--- config.mk ---
export PLATFORM = asap7
export DESIGN_NAME = eth_rx_filter
export DESIGN_NICKNAME = d
export VERILOG_FILES = /design/src/rtl/eth_filter_pkg.sv /design/src/rtl/sat_counter.sv /design/src/rtl/eth_rx_filter.sv
export SDC_FILE = /design/constraint.sdc
export NUM_CORES = 1
export LEC_CHECK = 0
export BUFFER_PORTS_ARGS = -buffer_cell BUFx2_ASAP7_75t_R
export CAP_MARGIN = 20
export CORE_MARGIN = 1
export CORE_UTILIZATION = 56
export CORNER = BC
export CTS_CLUSTER_DIAMETER = 25
export DETAILED_ROUTE_END_ITERATION = 8
export PLACE_DENSITY = 0.8
export SYNTH_ARGS = -nofsm -noshare
export SYNTH_HDL_FRONTEND = slang
export SYNTH_HIERARCHICAL = 1
export SYNTH_MINIMUM_KEEP_SIZE = 0
export SYNTH_SLANG_ARGS = --single-unit
--- constraint.sdc ---
# times in ps, capacitances in fF
create_clock -name clk -period 740 [get_ports clk]
set_input_delay 37 -clock clk [delete_from_list [all_inputs] [get_ports clk]]
set_output_delay 37 -clock clk [all_outputs]
set_load 5 [all_outputs]
--- src/rtl/eth_filter_pkg.sv ---
// Shared types and helpers for the receive-path frame filter.
package eth_filter_pkg;

    typedef enum logic [2:0] {
        StHdr0,
        StHdr1,
        StOut0,
        StOut1,
        StPass,
        StDrop
    } filt_state_t;

    localparam logic [47:0] BCAST_MAC     = 48'hFFFF_FFFF_FFFF;
    localparam int unsigned ETH_HDR_BYTES = 14;

    // Destination MAC from beat 0; wire byte 0 lands in the MSB.
    function automatic logic [47:0] extract_dst(input logic [63:0] beat);
        return {beat[7:0], beat[15:8], beat[23:16], beat[31:24], beat[39:32], beat[47:40]};
    endfunction

endpackage

--- src/rtl/sat_counter.sv ---
// Up-counter that sticks at all-ones instead of wrapping.
module sat_counter #(
    parameter int unsigned WIDTH = 32
) (
    input  logic             clk,
    input  logic             rst,
    input  logic             inc,
    output logic [WIDTH-1:0] cnt
);

    logic [WIDTH-1:0] cnt_q;

    always_ff @(posedge clk) begin
        if (rst) begin
            cnt_q <= '0;
        end else if (inc && (cnt_q != '1)) begin
            cnt_q <= cnt_q + 1'b1;
        end
    end

    assign cnt = cnt_q;

endmodule

--- src/rtl/eth_rx_filter.sv ---
// RX frame filter: buffers two header beats, decides pass/drop on destination MAC and
// EtherType, then replays the header and passes the rest of the frame through.
module eth_rx_filter
    import eth_filter_pkg::*;
#(
    parameter int unsigned DATA_WIDTH = 64,
    parameter int unsigned CNT_WIDTH  = 32
) (
    input  logic                    clk,
    input  logic                    rst,

    input  logic                    s_tvalid,
    output logic                    s_tready,
    input  logic [DATA_WIDTH-1:0]   s_tdata,
    input  logic [DATA_WIDTH/8-1:0] s_tkeep,
    input  logic                    s_tlast,

    output logic                    m_tvalid,
    input  logic                    m_tready,
    output logic [DATA_WIDTH-1:0]   m_tdata,
    output logic [DATA_WIDTH/8-1:0] m_tkeep,
    output logic                    m_tlast,

    input  logic [47:0]             cfg_mac,
    input  logic                    cfg_promisc,
    input  logic                    cfg_accept_bcast,
    input  logic                    cfg_accept_mcast,
    input  logic                    cfg_etype_en,
    input  logic [15:0]             cfg_etype,

    output logic [CNT_WIDTH-1:0]    pass_cnt,
    output logic [CNT_WIDTH-1:0]    drop_cnt,
    output logic [CNT_WIDTH-1:0]    runt_cnt
);

    localparam int unsigned KEEP_WIDTH = DATA_WIDTH / 8;

    if (DATA_WIDTH != 64) begin : g_width_check
        $error("eth_rx_filter supports only DATA_WIDTH = 64");
    end

    filt_state_t state_q, state_d;

    logic [DATA_WIDTH-1:0] b0_data_q, b1_data_q;
    logic [KEEP_WIDTH-1:0] b0_keep_q, b1_keep_q;
    logic                  b1_last_q;

    logic        pass_inc, drop_inc, runt_inc;
    logic [47:0] dst;
    logic [15:0] etype;
    logic        is_bcast, addr_ok, type_ok, frame_pass, hdr1_runt;

    always_ff @(posedge clk) begin
        if (rst) begin
            state_q   <= StHdr0;
            b0_data_q <= '0;
            b0_keep_q <= '0;
            b1_data_q <= '0;
            b1_keep_q <= '0;
            b1_last_q <= 1'b0;
        end else begin
            state_q <= state_d;
            if (state_q == StHdr0 && s_tvalid) begin
                b0_data_q <= s_tdata;
                b0_keep_q <= s_tkeep;
            end
            if (state_q == StHdr1 && s_tvalid) begin
                b1_data_q <= s_tdata;
                b1_keep_q <= s_tkeep;
                b1_last_q <= s_tlast;
            end
        end
    end

    // Destination comes from the buffered beat 0, EtherType from the live beat 1.
    assign dst        = extract_dst(b0_data_q);
    assign etype      = {s_tdata[39:32], s_tdata[47:40]};
    assign is_bcast   = (dst == BCAST_MAC);
    assign addr_ok    = cfg_promisc | (dst == cfg_mac) | (is_bcast & cfg_accept_bcast) |
                        (dst[40] & ~is_bcast & cfg_accept_mcast);
    assign type_ok    = ~cfg_etype_en | (etype == cfg_etype);
    assign frame_pass = addr_ok & type_ok;
    // Byte 13 (last header byte) sits in lane 5 of beat 1.
    assign hdr1_runt  = s_tlast & ~s_tkeep[ETH_HDR_BYTES - 9];

    always_comb begin
        state_d  = state_q;
        s_tready = 1'b0;
        m_tvalid = 1'b0;
        m_tdata  = '0;
        m_tkeep  = '0;
        m_tlast  = 1'b0;
        pass_inc = 1'b0;
        drop_inc = 1'b0;
        runt_inc = 1'b0;

        case (state_q)
            StHdr0: begin
                s_tready = 1'b1;
                if (s_tvalid) begin
                    if (s_tlast) begin
                        runt_inc = 1'b1;
                    end else begin
                        state_d = StHdr1;
                    end
                end
            end
            StHdr1: begin
                s_tready = 1'b1;
                if (s_tvalid) begin
                    if (hdr1_runt) begin
                        runt_inc = 1'b1;
                        state_d  = StHdr0;
                    end else if (frame_pass) begin
                        state_d = StOut0;
                    end else if (s_tlast) begin
                        drop_inc = 1'b1;
                        state_d  = StHdr0;
                    end else begin
                        state_d = StDrop;
                    end
                end
            end
            StOut0: begin
                m_tvalid = 1'b1;
                m_tdata  = b0_data_q;
                m_tkeep  = b0_keep_q;
                if (m_tready) begin
                    state_d = StOut1;
                end
            end
            StOut1: begin
                m_tvalid = 1'b1;
                m_tdata  = b1_data_q;
                m_tkeep  = b1_keep_q;
                m_tlast  = b1_last_q;
                if (m_tready) begin
                    if (b1_last_q) begin
                        pass_inc = 1'b1;
                        state_d  = StHdr0;
                    end else begin
                        state_d = StPass;
                    end
                end
            end
            StPass: begin
                s_tready = m_tready;
                m_tvalid = s_tvalid;
                m_tdata  = s_tdata;
                m_tkeep  = s_tkeep;
                m_tlast  = s_tlast;
                if (s_tvalid && m_tready && s_tlast) begin
                    pass_inc = 1'b1;
                    state_d  = StHdr0;
                end
            end
            StDrop: begin
                s_tready = 1'b1;
                if (s_tvalid && s_tlast) begin
                    drop_inc = 1'b1;
                    state_d  = StHdr0;
                end
            end
            default: state_d = StHdr0;
        endcase
    end

    sat_counter #(.WIDTH(CNT_WIDTH)) u_pass_cnt (
        .clk (clk),
        .rst (rst),
        .inc (pass_inc),
        .cnt (pass_cnt)
    );

    sat_counter #(.WIDTH(CNT_WIDTH)) u_drop_cnt (
        .clk (clk),
        .rst (rst),
        .inc (drop_inc),
        .cnt (drop_cnt)
    );

    sat_counter #(.WIDTH(CNT_WIDTH)) u_runt_cnt (
        .clk (clk),
        .rst (rst),
        .inc (runt_inc),
        .cnt (runt_cnt)
    );

endmodule
# ---- Word level (Yosys, flattened, before mapping)
# Index checks and enable logic that the tools add are counted.
dict set report classes {
  addsub 3
  bitwise 12
  n_reduce_logical 12
  n_eq_ne 18
  mux 31
}
# op n
set ops {}
lappend ops {{$pmux W64 S3} 1}
lappend ops {{$add A32 B1 Y32 const B} 3}
lappend ops {{$ne A32 B32 Y1 const B} 3}
lappend ops {{$eq A48 B48 Y1} 1}
lappend ops {{$eq A48 B48 Y1 const B} 1}
lappend ops {{$mux W3} 11}
lappend ops {{$pmux W8 S3} 1}
lappend ops {{$pmux W3 S6} 1}
lappend ops {{$eq A16 B16 Y1} 1}
lappend ops {{$ne A2 B2 Y1 const B} 7}
lappend ops {{$pmux W1 S2} 6}
lappend ops {{$mux W1} 11}
lappend ops {{$logic_and A1 B1 Y1} 8}
lappend ops {{$reduce_and A7 Y1} 1}
lappend ops {{$eq A3 B2 Y1 const B} 2}
lappend ops {{$eq A3 B3 Y1 const B} 2}
lappend ops {{$and A1 B1 Y1} 5}
lappend ops {{$or A1 B1 Y1} 4}
lappend ops {{$eq A3 B1 Y1 const B} 1}
lappend ops {{$logic_not A3 Y1} 1}
lappend ops {{$not A1 Y1} 3}
lappend ops {{$reduce_or A3 Y1} 1}
lappend ops {{$reduce_or A2 Y1} 1}
dict set report word_totals {
  output_inout_bits 171
  in_bits 145
  wordCells 85
  regBits 244
}

# ---- Longest topological paths before layout
# Gate-level depths: netlist (run 1).
dict set report depth {
  depth_word 11
  ltp_mapped 10
  ltp_nobuf 10
}

# ---- Hierarchy
# Netlist (run 1), hierarchy kept.
# module cells_per_inst area_each_um2 seq_area_each_um2 instances
set by_module_without_submodules {}
lappend by_module_without_submodules {eth_rx_filter 894 119.002 43.157 1}
lappend by_module_without_submodules {{sat_counter (u_drop_cnt ...)} 198 24.903 9.331 2}
lappend by_module_without_submodules {{sat_counter (u_runt_cnt)} 190 24.042 9.331 1}

# ---- Worst setup path after synthesis (run 1)
# OpenSTA, ideal clock, no wires.
dict set report synth_timing {
  path_type {register to register}
  from {reg b0_data_q[1]}
  to {reg u_drop_cnt.cnt_q[20], in the netlist u_drop_cnt/cnt[20]}
  path_buffers 0
  arrival_ps 296.8
  stages_incl_launch_ff 11
  slack_ps 433.1
  synth_period_minus_slack_ps 306.9
  required_time_ps 729.9
  setup_ps 10.1
  cell_sequence {DFFHQNx1 > OR4x1 > OR5x1 > NOR3x1 > AO31x2 > AND4x2 > OA21x2 > AND5x1 > OAI21x1 > OR3x1 > OA211x2}
}
dict set report synth_between {
  elab_chain_cells 11
}
# item line
set synth_rtl {}
lappend synth_rtl {{start: declaration} eth_rx_filter.sv:44} ;# logic [DATA_WIDTH-1:0] b0_data_q, b1_data_q;
lappend synth_rtl {{start signal: assignment} eth_rx_filter.sv:64} ;# b0_data_q <= s_tdata;
lappend synth_rtl {{$eq A48 B48 Y1} eth_rx_filter.sv:78} ;# assign is_bcast = (dst == BCAST_MAC);
lappend synth_rtl {{$not A1 Y1} eth_rx_filter.sv:80} ;# (dst[40] & ~is_bcast & cfg_accept_mcast);
lappend synth_rtl {{$and A1 B1 Y1 (2 in a row)} eth_rx_filter.sv:80}
lappend synth_rtl {{$or A1 B1 Y1 (*)} eth_rx_filter.sv:79} ;# assign addr_ok = cfg_promisc | (dst == cfg_mac) | (is_bcast & cfg_accept_bcast) |
lappend synth_rtl {{$and A1 B1 Y1 (*)} eth_rx_filter.sv:82} ;# assign frame_pass = addr_ok & type_ok;
lappend synth_rtl {{$mux W1 (*)} eth_rx_filter.sv:114} ;# end else if (frame_pass) begin
lappend synth_rtl {{$mux W1 (*)} eth_rx_filter.sv:111} ;# if (hdr1_runt) begin
lappend synth_rtl {{$mux W1 (*)} eth_rx_filter.sv:110} ;# if (s_tvalid) begin
lappend synth_rtl {{$pmux W1 S2 (*)} eth_rx_filter.sv:97} ;# case (state_q)
lappend synth_rtl {{net drop_inc} eth_rx_filter.sv:48} ;# logic pass_inc, drop_inc, runt_inc;
lappend synth_rtl {{$logic_and A1 B1 Y1 (*)} sat_counter.sv:16} ;# end else if (inc && (cnt_q != '1)) begin
lappend synth_rtl {{end signal: assignment} sat_counter.sv:17} ;# cnt_q <= cnt_q + 1'b1;
lappend synth_rtl {{end: declaration} sat_counter.sv:11} ;# logic [WIDTH-1:0] cnt_q;
# The timed path passes the listed nets; every way through them passes the cells marked *.
# A chain may end at the register's enable or synchronous reset.

# ---- Worst setup path after layout (run 1)
dict set report layout_timing {
  from {reg state_q[0]}
  to {out m_tdata[7]}
}
dict set report layout_between {
  elab_chain_cells 2
}
# item line
set layout_rtl {}
lappend layout_rtl {{start: declaration} eth_rx_filter.sv:42} ;# filt_state_t state_q, state_d;
lappend layout_rtl {{start signal: assignment} eth_rx_filter.sv:55} ;# state_q <= StHdr0;
lappend layout_rtl {{start signal: assignment} eth_rx_filter.sv:62} ;# state_q <= state_d;
lappend layout_rtl {{$eq A3 B3 Y1 / $eq A3 B2 Y1 (equally long branches)} eth_rx_filter.sv:97}
lappend layout_rtl {{$pmux W64 S3 (*)} eth_rx_filter.sv:97}
lappend layout_rtl {{end: declaration} eth_rx_filter.sv:20} ;# output logic [DATA_WIDTH-1:0] m_tdata,
# Mark *: on every way between the ends. The rest lies on a longest branch, timed or not.

==> impl_metrics.env, run 1 <==
export IMPL_cts_path_max_buffers=3
export IMPL_clock_root_buffer="BUFx4"
export IMPL_syn_cell_area_sq_um=193
export IMPL_synth_flop_cell="DFFHQNx1"
export IMPL_yosysMostFrequentCell="NAND2x1"
export IMPL_power_density_mw_per_mm2=5480
export IMPL_post_synth_main_area_contributors="DFFHQNx1 37%, NAND2x1 14%, OA211x2 10%"
export IMPL_async_flop_share=0
export IMPL_ys_warn_count=35
export IMPL_io_buffer_count=315
export IMPL_clock_sinks=244
export IMPL_r2r_slack_ps=311
export IMPL_cp_end_kind="output pin"
export IMPL_syn_num_nets=1625
export IMPL_layout_min_cycle_time_ps=466
export IMPL_syn_inst=1480
export IMPL_clock_latency_ps=75
export IMPL_reg2reg_from="state_q[0]"
export IMPL_via_per_inst=8.15
export IMPL_cts_tree="built"
export IMPL_fin_area_sq_um=231
export IMPL_whs_endpoint="state_q[1]"
export IMPL_initial_core_util=0.567
export IMPL_grt_pass1_vias=14700
export IMPL_nNetsFinal=2028
export IMPL_ys_ff_latch=244
export IMPL_h_tree_depth=1
export IMPL_grt_max_degree=147
export IMPL_gp_routability_congestion=0.608
export IMPL_vias=16500
export IMPL_maxCapViolations=0
export IMPL_cts_resized=0
export IMPL_status="complete, no violations"
export IMPL_hold_class="in -> reg"
export IMPL_postCtsSetupBuffers=0
export IMPL_grt_overflow_total=0
export IMPL_r2r_end="b0_data_q[7]"
export IMPL_fmax_mhz=2150
export IMPL_synth_common_cells="298 x NAND2x1, 244 x DFFHQNx1, 168 x OA211x2"
export IMPL_hold_start="cfg_etype_en"
export IMPL_hold_ws_ps=5.02
export IMPL_hpwl_mm=3.30
export IMPL_fin_tns_setup_ps=0
export IMPL_yosys_area_top_type_share=0.369
export IMPL_setup_slack_ps=274
export IMPL_cp_start_kind="flop"
export IMPL_fp_dieW_microns=20.6
export IMPL_rows=68
export IMPL_fill_cells=1714
export IMPL_fin_skew_ps=6.53
export IMPL_antenna_cells=0
export IMPL_grt_pass1_wl_mm=7.60
export IMPL_placed_area_sq_um=213
export IMPL_hold_violations=0
export IMPL_setup_viol=0
export IMPL_cts_buffers=29
export IMPL_drc_errors=0
export IMPL_synth_distinct_cells=36
export IMPL_wirelength_mm=4.96
export IMPL_rsz0062_at_grt="no"
export IMPL_avgRoutedWirePerCell_microns=2.44
export IMPL_seq_area_frac_synth=0.369
export IMPL_drive_gt1_frac=0.422
export IMPL_core_area_sq_um=340
export IMPL_rr_worst_depth=6
export IMPL_ir_drop_mv=1.82
export IMPL_avgSynthCellArea_sq_um=0.130
export IMPL_grt_usage=0.134
export IMPL_postCtsHoldBufs=147
export IMPL_yosysTopAreaCell="DFFHQNx1"
export IMPL_drt_iter0_markers=510
export IMPL_power_leakage_nw=146
export IMPL_critPathMaxFanout=52
export IMPL_arrival_ps=429
export IMPL_slew_headroom=0.272
export IMPL_pre_cts_ws_ps=360
export IMPL_post_route_util=0.679
export IMPL_die_y_microns=20.6
export IMPL_dr_pass1_iters=4
export IMPL_path_clk_slew_ps=12
export IMPL_areaGrowthSynthToFinish_pct=19.7
export IMPL_ant_nets=0
export IMPL_die_area_sq_um=423
export IMPL_worstMarginPinSlew_ps=233
export IMPL_pin_count=316
export IMPL_finalMaxSlewViolations=0
export IMPL_required_ps=703
export IMPL_finalCritPeriodShare=0.630
export IMPL_path_class="reg -> out"
export IMPL_worstHoldPathCells=4
## metrics by stage
step                      power [mW]  cells
final                           1.27   2029
after global routing            1.29   2029
after CTS                       1.26   2023
after detailed placement       0.889   1835
after global placement         0.886   1835
after floorplan                0.822   1480
## registers in the layout, summed over array words and instances (netlist names)
name,flops
b1_data_q,64
u_drop_cnt/cnt,32
b0_keep_q,8
b0_data_q,64
b1_keep_q,8
u_pass_cnt/cnt,32
u_runt_cnt/cnt,32
state_q,3
b1_last_q,1
## worst max path at each step
stage	startpoint	end	slack, ps
after global placement	state_q[0]	b0_data_q[25]	361
after CTS	state_q[0]	m_tdata[7]	301
final	state_q[0]	m_tdata[7]	274
after floorplan	b0_data_q[1]	u_drop_cnt/cnt[20]	433
after global routing	state_q[0]	m_tdata[7]	271
after detailed placement	state_q[0]	b0_data_q[28]	360
## kinds of logic (layout without fill, tap and decap cells)
family | Yosys count | in the layout | synth area share
AOI/OAI and AO/OA | 369 | 369 | 0.233
xor gates and xnor gates | 58 | 58 | 0.0482
and+or+nand+nor | 579 | 579 | 0.280
buffers and inverters | 230 | 643 | 0.0695
DFF | 244 | 244 | 0.369
## layout by cell type (no fill, tap or decap), drive strengths merged
cell / n
OA31: 3
AOI211: 18
AO22: 4
AO221: 1
AND3: 35
AO32: 72
OAI21: 21
AOI221: 14
OR5: 25
NAND2: 298
OA21: 15
NAND3: 3
NOR3: 11
INV: 129
OA211: 168
DFFHQN: 244
AO21: 31
OR2: 17
AND2: 8
XNOR2: 46
NOR2: 28
OR3: 57
AND5: 2
AO31: 2
OAI22: 5
AOI21: 15
BUF: 514
XOR2: 12
AND4: 10
OR4: 85
## critical path, cell delays in order (launching register included)
cell and delay, ps:
DFFHQNx2 89, INVx2 67, BUFx3 58, NAND2x1 35
AO32x1 25, BUFx2 22
## area by class of cell
type / count / area (sq um) / area share
multi-input cells: 1006 / 108 / 0.469
flip-flops and latches: 244 / 71.2 / 0.308
repair buffers: 473 / 35.8 / 0.155
clock buffers: 41 / 5.90 / 0.0256
inverters: 129 / 5.67 / 0.0246
well taps: 136 / 3.97 / 0.0172
## report_power, final
part / switching, mW / total (mW) / internal (mW) / leakage, nW
clock network: 0.174 / 0.369 / 0.195 / 4.88
registers: 0.0444 / 0.595 / 0.551 / 39.9
logic: 0.141 / 0.301 / 0.160 / 101
total: 0.359 / 1.27 / 0.906 / 146
## per-layer routing
metal / track usage / wire length, microns / part of all wire
M2: 0.307 / 1720 / 0.35
M3: 0.264 / 2330 / 0.47
M4: 0.0521 / 704 / 0.14
M5: 0.0339 / 201 / 0.041
M6: 0 / 0 / 0
M7: 0 / 0 / 0
(Power assumes the default switching activity.)
==> run 2: changes to the inputs <==
- CORE_UTILIZATION: 56 -> 51
- PLACE_DENSITY: 0.8 -> 0.77
- clock period: 740 -> 405 ps (I/O delays scaled with it)
==> run 2 against run 1 <==
- clock power is 110% higher
- utilization is 1.5 points lower
- power is 93% higher
- wire length is 11% higher
- first-iteration DRC count is 16% lower
- via count is 6.5% higher
- setup slack worse by 220 ps
- critical path depth is 1 higher
- hold slack hardly changed
- largest cell class unchanged
- register-to-register slack worse by 240 ps
==> impl_metrics.env, run 2 (same netlist as run 1, synthesis figures left out) <==
export IMPL_fill_cells=1746
export IMPL_clock_sinks=244
export IMPL_fp_dieW_microns=21.4
export IMPL_postCtsSetupBuffers=0
export IMPL_power_switching_uw=704
export IMPL_fin_tns_setup_ps=0
export IMPL_clock_root_buffer="BUFx4"
export IMPL_placed_area_sq_um=214
export IMPL_cp_end_kind="output pin"
export IMPL_power_leakage_nw=156
export IMPL_grt_overflow_total=0
export IMPL_worstMarginPinSlew_ps=158
export IMPL_combPwrFrac=0.249
export IMPL_die_area_sq_um=460
export IMPL_arrival_ps=330
export IMPL_finalMaxSlewViolations=0
export IMPL_slew_headroom=0.506
export IMPL_critPathMaxFanout=48
export IMPL_gp_routability_congestion=0.617
export IMPL_switching_share=0.288
export IMPL_drc_errors=0
export IMPL_clock_latency_ps=77
export IMPL_grt_pass1_wl_mm=8.35
export IMPL_areaGrowthSynthToFinish_pct=27.9
export IMPL_ant_nets=0
export IMPL_die_y_microns=21.4
export IMPL_fin_area_sq_um=247
export IMPL_finalCritPeriodShare=0.865
export IMPL_via_per_inst=7.80
export IMPL_power_frac_seq=0.441
export IMPL_clkPwrFrac=0.310
export IMPL_fin_skew_ps=7.18
export IMPL_pin_count=316
export IMPL_rsz0062_at_grt="no"
export IMPL_hpwl_mm=3.59
export IMPL_antenna_cells=0
export IMPL_avgRoutedWirePerCell_microns=2.44
export IMPL_hold_class="in -> reg"
export IMPL_drt_iter0_markers=429
export IMPL_hold_violations=0
export IMPL_power_mw=2.45
export IMPL_largestRegisters="b0_data_q: 64 flops, b1_data_q: 64 flops"
export IMPL_cts_path_max_buffers=3
export IMPL_vias=17600
export IMPL_status="complete, no violations"
export IMPL_layout_min_cycle_time_ps=350
export IMPL_grt_pass1_vias=16300
export IMPL_nNetsFinal=2237
export IMPL_final_cell_mix="672 x BUFx2, 298 x NAND2x1, 243 x DFFHQNx1"
export IMPL_wirelength_mm=5.50
export IMPL_grt_usage=0.138
export IMPL_power_density_mw_per_mm2=9910
export IMPL_path_clk_slew_ps=13
export IMPL_stdcell_count=2257
export IMPL_initial_core_util=0.519
export IMPL_fmax_mhz=2850
export IMPL_dr_pass1_iters=5
export IMPL_io_buffer_count=315
export IMPL_ir_drop_mv=3.01
export IMPL_path_class="reg -> out"
export IMPL_internal_power_mw=1.74
export IMPL_rr_worst_depth=9
export IMPL_required_ps=385
export IMPL_placed_cells=1856
export IMPL_final_common_cell="BUFx2"
export IMPL_setup_viol=0
export IMPL_cts_tree="built"
export IMPL_worstHoldPathCells=5
export IMPL_maxCapViolations=0
export IMPL_r2r_slack_ps=76
export IMPL_cp_start_kind="flop"
export IMPL_rows=71
export IMPL_h_tree_depth=1
export IMPL_core_area_sq_um=372
export IMPL_cts_buffers=29
export IMPL_drive_gt1_frac=0.483
export IMPL_grt_max_degree=94
run 2: routing by layer:
metal | up-vias | GRT usage | wire [microns]
M1 | 6575 | - | -
M2 | 9258 | 0.303 | 1870
M3 | 1527 | 0.280 | 2620
M4 | 246 | 0.0548 | 763
M5 | 2 | 0.0364 | 244
M6 | 2 | 0 | 0
M7 | - | 0.00111 | 4
run 2: what timing repair did:
action                    4_1_cts  5_1_grt
hold endpoints to repair      164       10
hold buffers                  337       10
resized for setup               0        0
run 2: layout make-up:
cell class / instances / area, sq um / share of cell area
multi-input cells: 1006 / 108 / 0.439
flip-flops and latches: 244 / 71.2 / 0.288
repair buffers: 682 / 50.1 / 0.203
clock buffers: 51 / 6.98 / 0.0283
inverters: 129 / 5.67 / 0.0230
well taps: 142 / 4.14 / 0.0168
clock inverters: 3 / 0.219 / 0.000887
run 2: metrics by stage:
step,hold slack [ps],worst slack [ps],util
2_1_floorplan,25.1,98.1,-
3_3_place_gp,37.0,75.0,0.576
3_5_place_dp,38.2,70.6,0.576
4_1_cts,0.0306,45.8,0.662
5_1_grt,0.0335,39.4,0.664
6_report,5.06,54.6,0.664
run 2: path summary, 6_finish.rpt:
check,from,endpoint
worst min register to register,u_pass_cnt/cnt[31],u_pass_cnt/cnt[31]
worst max-delay path,state_q[0],m_tdata[0]
worst max register to register,b0_data_q[1],u_drop_cnt/cnt[29]
worst min-delay path,s_tkeep[1],b0_keep_q[1]
run 2: critical path: stages (launching register included):
cell	delay, ps
DFFHQNx2	43
BUFx3	43
BUFx3	65
NOR2x1	23
AO21x1	19
AO32x1	23
BUFx2	21
run 2: power by group through the flow:
| stage | sequential, mW | clock (mW) | combinational, mW |
|---|---|---|---|
| 2_1_floorplan | 1.10 | 0 | 0.407 |
| 3_3_place_gp | 1.10 | 0 | 0.506 |
| 3_5_place_dp | 1.11 | 0 | 0.506 |
| 4_1_cts | 1.08 | 0.760 | 0.594 |
| 5_1_grt | 1.08 | 0.787 | 0.628 |
| 6_report | 1.08 | 0.758 | 0.608 |
==> run 3: changes to the inputs <==
- BUFFER_PORTS_ARGS: -buffer_cell BUFx2_ASAP7_75t_R -> unset
- CORE_UTILIZATION: 51 -> 56
- DONT_BUFFER_PORTS: unset -> 1
- PLACE_DENSITY: 0.77 -> 0.75
==> run 3 against run 2 <==
- setup slack better by 9.6 ps
- critical path type unchanged
- die area is 8.1% lower
- critical path depth decreased by 2
- via count shrank 5.8%
- critical endpoint is now m_tdata[24]
- clock power is 3.0% lower
- design area down 7.5%
- non-clock buffer count is 247 lower
- register-to-register slack is essentially flat
- utilization up 0.74 points
==> impl_metrics.env, run 3 (same netlist as run 1, synthesis figures left out) <==
export IMPL_status="complete, no violations"
export IMPL_finalCritPeriodShare=0.841
export IMPL_grt_max_degree=75
export IMPL_internal_power_mw=1.71
export IMPL_grt_pass1_wl_mm=7.71
export IMPL_crit_path_cell_trace="BUFx3 > AND3x1 > BUFx3 > AO32x1"
export IMPL_path_clk_slew_ps=13
export IMPL_final_cell_mix="433 x BUFx2, 298 x NAND2x1, 243 x DFFHQNx1"
export IMPL_placed_cells=1526
export IMPL_reg2reg_from="b0_data_q[29]"
export IMPL_nNetsFinal=1991
export IMPL_required_ps=385
export IMPL_cp_common_cell="BUFx3"
export IMPL_final_common_cell="BUFx2"
export IMPL_cp_end_kind="output pin"
export IMPL_setup_viol=0
export IMPL_hpwl_mm=3.23
export IMPL_pin_count=316
export IMPL_via_per_inst=8.30
export IMPL_initial_core_util=0.567
export IMPL_critPathMaxFanout=73
export IMPL_fin_skew_ps=7.66
export IMPL_crit_path_end="m_tdata[24]"
export IMPL_r2r_slack_ps=76
export IMPL_gp_routability_congestion=0.632
export IMPL_wirelength_mm=5.38
export IMPL_switching_share=0.285
export IMPL_hold_ws_ps=2.02
export IMPL_path_class="reg -> out"
export IMPL_grt_usage=0.138
export IMPL_drt_iter0_markers=317
export IMPL_cp_depth=4
export IMPL_grt_pass1_vias=14400
export IMPL_io_buffer_count=0
export IMPL_combPwrFrac=0.242
export IMPL_die_y_microns=20.6
export IMPL_grt_overflow_total=0
export IMPL_h_tree_depth=1
export IMPL_rows=68
export IMPL_hold_class="in -> reg"
export IMPL_ir_drop_mv=3.21
export IMPL_cts_resized=0
export IMPL_slew_headroom=0.316
export IMPL_cts_buffers=30
export IMPL_worstMarginPinSlew_ps=219
export IMPL_cts_tree="built"
export IMPL_ant_nets=0
export IMPL_rr_worst_depth=9
export IMPL_postCtsHoldBufs=316
export IMPL_path_buf_inv=2
export IMPL_cp_start_kind="flop"
export IMPL_drive_gt1_frac=0.412
export IMPL_critPathLaunch="state_q[0]"
export IMPL_r2r_end="u_drop_cnt/cnt[15]"
export IMPL_fin_tns_setup_ps=0
export IMPL_areaGrowthSynthToFinish_pct=18.4
export IMPL_power_density_mw_per_mm2=10500
export IMPL_clock_latency_ps=78
export IMPL_vias=16600
export IMPL_power_frac_seq=0.451
export IMPL_antenna_cells=0
export IMPL_stdcell_count=1998
export IMPL_layout_min_cycle_time_ps=341
export IMPL_fmax_mhz=2930
export IMPL_die_area_sq_um=423
export IMPL_arrival_ps=320
export IMPL_slowest_delay_ps=53
export IMPL_core_area_sq_um=340
export IMPL_largestRegisters="b0_data_q: 64 flops, b1_data_q: 64 flops"
export IMPL_fp_dieW_microns=20.6
export IMPL_rsz0062_at_grt="no"
export IMPL_clkPwrFrac=0.307
export IMPL_slowest_stage="AO32x1"
export IMPL_drc_errors=0
export IMPL_avgRoutedWirePerCell_microns=2.69
export IMPL_path_delay_family="buffers and inverters"
export IMPL_postCtsSetupBuffers=0
export IMPL_dr_pass1_iters=4
export IMPL_cts_path_max_buffers=3
export IMPL_finalMaxSlewViolations=0
export IMPL_power_leakage_nw=142
export IMPL_power_switching_uw=683
export IMPL_hold_violations=0
export IMPL_clock_sinks=244
export IMPL_maxCapViolations=0
export IMPL_clock_root_buffer="BUFx4"
## run 3: cell types whose count changed in the layout (fill, tap and decap cells not counted)
cell     previous run  this run
BUFx16f             0         1
BUFx2             672       433
BUFx8              26        28
INVx3               3         1
BUFx3              18         7
BUFx6f              2         4
BUFx4f             12         6
## run 3: worst reg2reg max path, stage delays in order (launching register included)
cell	delay, ps
DFFHQNx1	49
OR4x1	32
OR5x1	41
OR3x1	23
OR5x1	32
AND4x2	15
OA21x2	25
OAI21x1	35
NOR2x1	39
OA211x2	32
## run 3: worst min path at each step
stage	from	endpoint	cells after the start
after global placement	rst	u_runt_cnt/cnt[31]	1
after detailed placement	rst	u_runt_cnt/cnt[31]	1
final	s_tdata[26]	b0_data_q[26]	5
after global routing	s_tdata[29]	b0_data_q[29]	5
after floorplan	rst	u_runt_cnt/cnt[19]	2
after CTS	s_tdata[18]	b0_data_q[18]	1
## run 3: layout make-up
cell class,count,area (sq um)
clock buffers,47,6.63
well taps,136,3.97
fillers,1561,112
flip-flops and latches,244,71.2
inverters,129,5.67
repair buffers,435,32.4
multi-input cells,1006,108
clock inverters,1,0.0729
## run 3: metrics by stage
stage	area [sq um]	total power [mW]	worst slack (ps)	utilization
global placement	190	1.53	76.5	0.560
detailed placement	190	1.54	73.2	0.560
global route	228	2.44	54.7	0.671
finish	228	2.40	64.3	0.671
CTS	220	2.35	73.2	0.647
floorplan	193	1.50	98.1	-
## run 3: routing by layer
layer  wire length, microns  up-vias  global-route usage
M1                        -     6076                   -
M2                     1720     8762               0.295
M3                     2550     1457               0.269
M4                      810      293              0.0688
M5                      296        4              0.0460
M6                        0        0                   0
M7                        0        -            0.000132
## run 3: power by group through the flow
stage / sequential (mW) / clock [mW] / combinational (mW)
after detailed placement: 1.11 / 0 / 0.432
after global routing: 1.08 / 0.764 / 0.596
after CTS: 1.08 / 0.734 / 0.535
after global placement: 1.10 / 0 / 0.431
after floorplan: 1.10 / 0 / 0.407
final: 1.08 / 0.735 / 0.580
